### config.mk
export PLATFORM = ihp-sg13g2
export DESIGN_NAME = poly_mod_sub_flat
export DESIGN_NICKNAME = d
export VERILOG_FILES = /design/src/rtl/poly_mod_sub_pkg.sv /design/src/rtl/poly_mod_sub_if.sv /design/src/rtl/poly_mod_sub_mod_sub.sv /design/src/rtl/poly_mod_sub.sv /design/src/flat_wrapper.sv
export SDC_FILE = /design/constraint.sdc
export NUM_CORES = 1
export LEC_CHECK = 0
export ABC_AREA = 1
export BUFFER_PORTS_ARGS = -buffer_cell sg13g2_buf_2
export CORE_AREA = 24 24 111 114
export DETAILED_ROUTE_END_ITERATION = 12
export DIE_AREA = 0 0 135 138
export PLACE_DENSITY_LB_ADDON = 0.05
export SETUP_SLACK_MARGIN = 0.4
export SLEW_MARGIN = 15
export SYNTH_ARGS = -nofsm -noshare
export SYNTH_HDL_FRONTEND = slang
export SYNTH_SLANG_ARGS = --single-unit
### constraint.sdc
create_clock -name clk -period 2.52 [get_ports clk]
set_input_delay 0.126 -clock clk [delete_from_list [all_inputs] [get_ports clk]]
set_output_delay 0.126 -clock clk [all_outputs]
set_load 0.02 [all_outputs]
### src/rtl/poly_mod_sub_pkg.sv
// Shared types and constants for ML-KEM polynomial arithmetic (Q = 3329, 12-bit coefficients).
// Optional range checking in poly_mod_sub is enabled by defining POLY_MOD_SUB_RANGE_CHK_EN.
package poly_arith_pkg;

  localparam int Q            = 3329;
  localparam int COEFF_W      = 12;
  localparam int N_COEFFS_DEF = 256;

  typedef logic [COEFF_W-1:0]              coeff_t;
  typedef logic [$clog2(N_COEFFS_DEF)-1:0] coeff_idx_t;

  localparam coeff_t Q_C = coeff_t'(Q);

  function automatic logic coeff_in_range(input coeff_t c);
    return c < Q_C;
  endfunction

endpackage

### src/rtl/poly_mod_sub_if.sv
// Handshake bundle for poly_mod_sub: input pair stream in, reduced result stream out.
// err_o exists only when POLY_MOD_SUB_RANGE_CHK_EN is defined.
interface poly_mod_sub_if
  import poly_arith_pkg::*;
#(
  parameter int N_COEFFS = N_COEFFS_DEF
) ();

  localparam int IDX_W = $clog2(N_COEFFS);

  logic             in_valid_i;
  logic             in_ready_o;
  coeff_t           op1_i;
  coeff_t           op2_i;
  logic             out_valid_o;
  logic             out_ready_i;
  coeff_t           result_o;
  logic [IDX_W-1:0] idx_o;
  logic             last_o;
`ifdef POLY_MOD_SUB_RANGE_CHK_EN
  logic             err_o;
`endif

  modport master (
    output in_valid_i, op1_i, op2_i, out_ready_i,
    input  in_ready_o, out_valid_o, result_o, idx_o, last_o
`ifdef POLY_MOD_SUB_RANGE_CHK_EN
    , err_o
`endif
  );

  modport slave (
    input  in_valid_i, op1_i, op2_i, out_ready_i,
    output in_ready_o, out_valid_o, result_o, idx_o, last_o
`ifdef POLY_MOD_SUB_RANGE_CHK_EN
    , err_o
`endif
  );

endinterface

### src/rtl/poly_mod_sub_mod_sub.sv
// Combinational (a - b) mod Q for a, b in [0, Q-1]; a borrow out of the 13-bit
// difference means the result wrapped negative and needs Q added back.
module mod_sub
  import poly_arith_pkg::*;
(
  input  coeff_t op1_i,
  input  coeff_t op2_i,
  output coeff_t result_o
);

  logic [COEFF_W:0] w_diff;
  coeff_t           w_corr;

  assign w_diff   = {1'b0, op1_i} - {1'b0, op2_i};
  // Modulo-4096 addition of Q recovers d + Q since that sum always fits in 12 bits.
  assign w_corr   = w_diff[COEFF_W] ? Q_C : '0;
  assign result_o = w_diff[COEFF_W-1:0] + w_corr;

endmodule

### src/rtl/poly_mod_sub.sv
// Streaming modular subtractor: one registered (a - b) mod Q beat per accepted pair, 1-cycle latency.
// Single output register with pass-through ready; optional sticky err_o under POLY_MOD_SUB_RANGE_CHK_EN.
module poly_mod_sub
  import poly_arith_pkg::*;
#(
  parameter int N_COEFFS = N_COEFFS_DEF
) (
  input logic           clk,
  input logic           rst,
  poly_mod_sub_if.slave bus
);

  localparam int IDX_W = $clog2(N_COEFFS);

  logic             w_accept;
  coeff_t           w_result;
  logic             r_out_valid;
  coeff_t           r_result;
  logic [IDX_W-1:0] r_idx;
  logic             r_last;
  logic [IDX_W-1:0] r_cnt;

  mod_sub u_mod_sub (
    .op1_i    (bus.op1_i),
    .op2_i    (bus.op2_i),
    .result_o (w_result)
  );

  assign bus.in_ready_o = !r_out_valid || bus.out_ready_i;
  assign w_accept       = bus.in_valid_i && bus.in_ready_o;

  // Counter wraps naturally because N_COEFFS is a power of two.
  always_ff @(posedge clk) begin
    if (rst) begin
      r_out_valid <= 1'b0;
      r_result    <= '0;
      r_idx       <= '0;
      r_last      <= 1'b0;
      r_cnt       <= '0;
    end else if (w_accept) begin
      r_out_valid <= 1'b1;
      r_result    <= w_result;
      r_idx       <= r_cnt;
      r_last      <= (r_cnt == IDX_W'(N_COEFFS - 1));
      r_cnt       <= r_cnt + IDX_W'(1);
    end else if (r_out_valid && bus.out_ready_i) begin
      r_out_valid <= 1'b0;
    end
  end

  assign bus.out_valid_o = r_out_valid;
  assign bus.result_o    = r_result;
  assign bus.idx_o       = r_idx;
  assign bus.last_o      = r_last;

`ifdef POLY_MOD_SUB_RANGE_CHK_EN
  logic r_err;

  always_ff @(posedge clk) begin
    if (rst) begin
      r_err <= 1'b0;
    end else if (w_accept && !(coeff_in_range(bus.op1_i) && coeff_in_range(bus.op2_i))) begin
      r_err <= 1'b1;
    end
  end

  assign bus.err_o = r_err;
`endif

endmodule

### src/flat_wrapper.sv
// flat-port wrapper written by rule: the top's interface ports become plain ports
module poly_mod_sub_flat import poly_arith_pkg::*;
#(
  parameter int N_COEFFS = N_COEFFS_DEF
)
  (clk, rst, bus_in_valid_i, bus_op1_i, bus_op2_i, bus_out_ready_i, bus_in_ready_o, bus_out_valid_o, bus_result_o, bus_idx_o, bus_last_o);
  poly_mod_sub_if #(.N_COEFFS(N_COEFFS)) bus_i ();
  input logic clk;
  input logic rst;
  input wire logic [$bits(bus_i.in_valid_i)-1:0] bus_in_valid_i;
  input wire logic [$bits(bus_i.op1_i)-1:0] bus_op1_i;
  input wire logic [$bits(bus_i.op2_i)-1:0] bus_op2_i;
  input wire logic [$bits(bus_i.out_ready_i)-1:0] bus_out_ready_i;
  output wire logic [$bits(bus_i.in_ready_o)-1:0] bus_in_ready_o;
  output wire logic [$bits(bus_i.out_valid_o)-1:0] bus_out_valid_o;
  output wire logic [$bits(bus_i.result_o)-1:0] bus_result_o;
  output wire logic [$bits(bus_i.idx_o)-1:0] bus_idx_o;
  output wire logic [$bits(bus_i.last_o)-1:0] bus_last_o;
  assign bus_i.in_valid_i = bus_in_valid_i;
  assign bus_i.op1_i = bus_op1_i;
  assign bus_i.op2_i = bus_op2_i;
  assign bus_i.out_ready_i = bus_out_ready_i;
  assign bus_in_ready_o = bus_i.in_ready_o;
  assign bus_out_valid_o = bus_i.out_valid_o;
  assign bus_result_o = bus_i.result_o;
  assign bus_idx_o = bus_i.idx_o;
  assign bus_last_o = bus_i.last_o;
  poly_mod_sub #(.N_COEFFS(N_COEFFS)) u_core (.clk(clk), .rst(rst), .bus(bus_i));
endmodule
==> results of run 1 <==
-- routing by layer --
layer / vias up / GRT usage / wire (um)
Metal1: 952 / - / -
Metal2: 650 / 0.117 / 3460
Metal3: 0 / 0.0716 / 2510
Metal4: 0 / 0 / 0
Metal5: - / 0 / 0
-- cell families after synthesis --
logic type | Yosys count | share of synthesized area
buf+inv | 37 | 0.0649
xor+xnor | 26 | 0.112
other cells | 1 | 0.00216
compound gates | 56 | 0.152
simple gates | 87 | 0.231
flops | 30 | 0.438
-- critical path: cells and delay by family --
kind / cells / cell delay, ns
compound gates: 1 / 0.07
buf+inv: 2 / 0.09
simple gates: 25 / 1.71
-- state kept, by name, summed over array words and instances, names as in the netlist --
register,cells
u_core.bus.result_o,12
u_core.bus.out_valid_o,1
u_core.r_cnt,8
u_core.bus.idx_o,8
u_core.bus.last_o,1
-- stage by stage --
stage | instance area, sq um | hold WS (ns) | utilization | cells
after CTS | 4190 | 0.0726 | 0.555 | 331
after global placement | 4050 | 0.274 | 0.536 | 320
after global routing | 4240 | 0.0776 | 0.561 | 338
after floorplan | 3570 | 0.277 | - | 266
final | 4240 | 0.0827 | 0.561 | 338
after detailed placement | 4050 | 0.278 | 0.536 | 320
-- area by class of cell --
| type | count | area [sq um] |
|---|---|---|
| Clock buffer | 9 | 131 |
| Clock inverter | 2 | 10.9 |
| Fill cell | 474 | 3310 |
| Inverter | 30 | 165 |
| Multi-Input combinational cell | 169 | 1660 |
| Sequential cell | 30 | 1470 |
| Tie cell | 30 | 218 |
| Timing Repair Buffer | 68 | 584 |
-- power by group --
part | total (mW) | internal, mW | switching, mW
Sequential | 0.693 | 0.683 | 0.00992
Clock | 0.240 | 0.132 | 0.108
Combinational | 0.227 | 0.0971 | 0.130
-- worst paths after layout --
check / startpoint / to / slack (ns)
min: rst / u_core.bus.out_valid_o / 0.08
max reg2reg: u_core.bus.out_valid_o / u_core.bus.last_o / 1.34
max: bus_op2_i[0] / u_core.bus.result_o[11] / 0.61
min reg2reg: u_core.bus.idx_o[1] / u_core.bus.idx_o[1] / 0.28
-- cell usage after synthesis --
cell	instances
sg13g2_dfrbpq_1	30
sg13g2_inv_2	1
sg13g2_nor3_2	2
sg13g2_nand2_2	12
sg13g2_buf_2	1
sg13g2_inv_1	29
sg13g2_xor2_1	5
sg13g2_and3_1	1
sg13g2_tiehi	1
sg13g2_a22oi_1	1
sg13g2_buf_1	6
sg13g2_nand2_1	22
sg13g2_nor3_1	6
sg13g2_o21ai_1	28
sg13g2_nand2b_2	1
sg13g2_nor2_1	15
sg13g2_xnor2_1	21
sg13g2_nor2b_1	6
sg13g2_and2_1	1
sg13g2_nand2b_1	11
sg13g2_nor2b_2	1
sg13g2_nand3_1	7
sg13g2_nor2_2	2
sg13g2_a21oi_1	27
==> flow_summary.ini, run 1 <==
[synth]
synth.top_cells.by_area = sg13g2_dfrbpq_1 (44%), sg13g2_xnor2_1 (9.1%), sg13g2_o21ai_1 (7.6%)
synth-seq-cells = 30
synth_seq_area_share = 0.438
cell_count_after_synthesis = 237
synth_largest_type_area_fraction = 0.438
yosys_warnings = 1
synth.avg_cell_area_sq_um = 14.2
yosysTopAreaCell = sg13g2_dfrbpq_1
netlist_area_sq_um = 3360
synth_cell_types = 24

[die]
core_area_sq_um = 7550
pin_count = 51
num_rows = 23
floorplan.tapcells = 0
initial_utilization = 0.444
die-width_um = 135
die_area_sq_um = 18600
die_height_um = 138

[setup_path]
slowest_stage = sg13g2_nor3_2
worst_ep_arrival_time_ns = 2.01
setup.worst_path.end_class = register
reg2reg_depth = 11
criticalPathCategory = in2reg
critical-path-top-cell-by-count = sg13g2_nand2_2
critical_path_s_largest_stage_delay_ns = 0.15
crit_path_start_kind = input pin
critical_path_required_ns = 2.62
worstPathMaxFanout = 4

[global_routing]
grt_max_degree = 9
wire_length_of_the_first_global_routing_pass_um = 9690
antenna_found_initial = 0
number_of_global_route_vias_before_repair = 1701
grt_usage = 0.0460
grt_overflow = 0

[min_path]
min_path_type = in2reg
worst_hold_path.num_cells = 2

[clocking]
cts_tree = built
cts_repair_resize_count = 0
cts.sinks = 30
worst_skew_pair.late_latency_ns = 0.22
number_of_buffers_inserted_for_hold_repair_after_clock_tree_synthesis = 0
ctsLongestPathBuffers = 2
h-tree-depth = 3
clk_pin_slew_ns = 0.04
cts-root-buf = sg13g2_buf_4
cts_setup_buffers = 0
cts_made_buffers = 9

[final_layout]
mostFrequentLayoutCells = sg13g2_buf_2 (50), sg13g2_inv_1 (31), sg13g2_dfrbpq_1 (30), sg13g2_tiehi (30), sg13g2_o21ai_1 (28)
layout_commonest_cell = sg13g2_buf_2
layout-drive-gt1-share = 0.231
antenna_cells_inserted = 0
design.final.nets = 366
area_growth_pct = 26.3

[power_and_ir_drop]
irDropWorstVdd_uv = 1740
totalPowerFinal_mw = 1.16
power_density_over_the_cells_nw_per_um2 = 274
p_leak_nw = 219

[timing]
finalSetupViolations = 0
setup_ws_ns = 0.609
fmax_mhz = 523
drv_fanout = 0
unrepaired_setup_endpoints_after_global_routing = false
max_slew_margin = 0.934
fraction_of_the_cycle_the_final_worst_path_needs = 0.758
tightestPinTransition_ns = 0.165
finalWorstPathRequiredPeriod_ns = 1.91
timing.setup.tns_ns = 0
timing_max_transition_violations_final = 0
hold_viol = 0
timing.clock.skew_ns = 0.00339

[drt]
dr.pass1.iters = 4
route.detailed.drc = 0
ant_nets = 0
route.final.wire_length_um = 5970
dr.first_iter.drc_count = 66
via_cell_ratio = 4.74
routedWlPerCell_um = 17.7
detailroute.via_count = 1602

[flow_run]
timing.max_cap.violations = 0

[placement]
pre_cts_worst_setup_slack_ns = 0.226
global_placement_routability_congestion = 0.505
io_buffer_count = 50
estimated_wirelength_of_the_detail_placed_design_um = 5080

[status]
run_status = finished, final reports clean
Power figures use the tool's default switching activity.
==> run 2: changes to the inputs <==
==> constraint.sdc (replaced) <==
create_clock -name clk -period 1.62 [get_ports clk]
set_input_delay 0.081 -clock clk [delete_from_list [all_inputs] [get_ports clk]]
set_output_delay 0.081 -clock clk [all_outputs]
set_load 0.02 [all_outputs]
==> run 2 against run 1 <==
Effect of this change:
- the run now ends with negative setup slack unresolved
- utilization up 8.2 points
- clock skew down 0.0012 ns
- sequential cell count unchanged
- clock power up 55%
- sequential share of layout area down 4.4 points
- via count up 15%
- combinational power up 94%
- first-iteration DRC count up 29%
- critical path type unchanged
==> flow_summary.ini, run 2 (synthesis gave the netlist of run 1 again) <==
[clocking]
cts_tree = built
cts_made_buffers = 9
ctsLongestPathBuffers = 2
h-tree-depth = 3
clk_pin_slew_ns = 0.03
cts.sinks = 30
worst_skew_pair.late_latency_ns = 0.21
number_of_buffers_inserted_for_hold_repair_after_clock_tree_synthesis = 0
cts-root-buf = sg13g2_buf_4

[global_routing]
grt_max_degree = 9
number_of_global_route_vias_before_repair = 1871
grt_overflow = 0
wire_length_of_the_first_global_routing_pass_um = 10700
antenna_found_initial = 0
grt_usage = 0.0507

[power_and_ir_drop]
power_density_over_the_cells_nw_per_um2 = 389
p_comb_frac = 0.233
cellInternalPower_mw = 1.48
power.share.sequential = 0.570
p_leak_nw = 194
irDropWorstVdd_uv = 2120
clock_group_share_of_total_power = 0.197
total_switching_power_uw = 412
switching_share = 0.218

[die]
initial_utilization = 0.444
num_rows = 23
die-width_um = 135
core_area_sq_um = 7550
die_area_sq_um = 18600
die_height_um = 138
floorplan.tapcells = 0
pin_count = 51

[final_layout]
multi_input_area_sq_um = 1690
design.final.nets = 430
final_cell_area_sq_um = 4860
ff_latch_area_sq_um = 1470
mostFrequentLayoutCells = sg13g2_buf_1 (74), sg13g2_buf_2 (55), sg13g2_inv_1 (30), sg13g2_dfrbpq_1 (30), sg13g2_tiehi (30)
layout_commonest_cell = sg13g2_buf_1
antenna_cells_inserted = 0
fillCellCount = 422
layout-drive-gt1-share = 0.236
largest_reg_flops = 12
fin_util = 0.644
area_growth_pct = 44.9

[setup_path]
setup.worst_path.end_class = register
critical-path-top-cell-by-count = sg13g2_buf_1
worst_ep_arrival_time_ns = 1.98
criticalPathCategory = in2reg
worstPathMaxFanout = 3
cp.buffers_inverters = 11
slowest_stage = sg13g2_o21ai_1
path_depth = 25
reg2reg_depth = 7
crit_path_start_kind = input pin
worst_path_dominant_cell_family = simple AND/OR/NAND/NOR gates
critical_path_required_ns = 1.72
critical_path_s_largest_stage_delay_ns = 0.15

[timing]
timing_max_transition_violations_final = 0
tightestPinTransition_ns = 0.159
finalWorstPathRequiredPeriod_ns = 1.88
max_slew_margin = 0.937
drv_fanout = 0
fraction_of_the_cycle_the_final_worst_path_needs = 1.16
fmax_mhz = 531
unrepaired_setup_endpoints_after_global_routing = true
timing.clock.skew_ns = 0.00217
finalSetupViolations = 7
setup_ws_ns = -0.263
hold_viol = 0

[drt]
dr.pass1.iters = 4
dr.first_iter.drc_count = 85
route.final.wire_length_um = 6770
metal4_wire_len_um = 113
dr.max_layer_used = Metal5
route.detailed.drc = 0
detailroute.via_count = 1837
via_cell_ratio = 4.57
ant_nets = 0
routedWlPerCell_um = 16.8
drt-metal2-wl_um = 3950
routed-wl-metal3_um = 2690

[status]
failed_checks = negative setup slack
run_status = finished, violations left

[min_path]
worst_hold_path.num_cells = 2
min_path_type = in2reg

[placement]
estimated_wirelength_of_the_detail_placed_design_um = 5160
pre_cts_worst_setup_slack_ns = -0.361
global_placement_routability_congestion = 0.498
placed_area_sq_um = 4340
io_buffer_count = 50

[flow_run]
timing.max_cap.violations = 0
run 2: changes by cell type in the layout (fill, tap and decap cells not counted), sizes merged:
cell,previous run,this run
buf,77,141
run 2: path summary, 6_finish.rpt:
check / to / slack [ns] / startpoint
worst min register to register: u_core.bus.idx_o[3] / 0.28 / u_core.bus.idx_o[3]
worst max register to register: u_core.bus.result_o[0] / 0.52 / u_core.bus.out_valid_o
worst min-delay path: u_core.bus.last_o / 0.03 / rst
worst max-delay path: u_core.bus.result_o[11] / -0.26 / bus_op2_i[1]
run 2: routing by layer:
layer	up-vias	GRT usage
Metal5	-	0
Metal2	730	0.134
Metal4	2	0.00145
Metal1	1083	-
Metal3	22	0.0736
run 2: cell type report:
class,count,share of cell area
Multi-Input combinational cell,169,0.349
Sequential cell,30,0.302
Timing Repair Buffer,132,0.237
Clock inverter,2,0.00224
Tie cell,30,0.0448
Clock buffer,9,0.0269
Inverter,30,0.0388
run 2: timing repair:
| item | 4_1_cts | 5_1_grt |
|---|---|---|
| pin swaps | 2 | 7 |
| gates resized for setup | 10 | 13 |
| setup buffers | 30 | 3 |
| cloned | 0 | 0 |
| endpoints found under the setup margin | 10 | 14 |
run 2: stage by stage:
step                instances  total power, mW  TNS (ns)  hold slack (ns)
floorplan                 266             1.33     -1.48            0.277
global placement          358             1.48     -1.02            0.251
detailed placement        358             1.48     -1.44            0.257
CTS                       399             1.89    -0.225           0.0234
global route              402             1.99     -2.77           0.0289
finish                    402             1.89     -1.54           0.0311
run 2: power by group through the flow:
stage	clock, mW	sequential, mW	combinational, mW
after floorplan	0	1.11	0.220
after global placement	0	1.09	0.393
after detailed placement	0	1.09	0.395
after CTS	0.387	1.08	0.427
after global routing	0.411	1.08	0.494
final	0.373	1.08	0.441
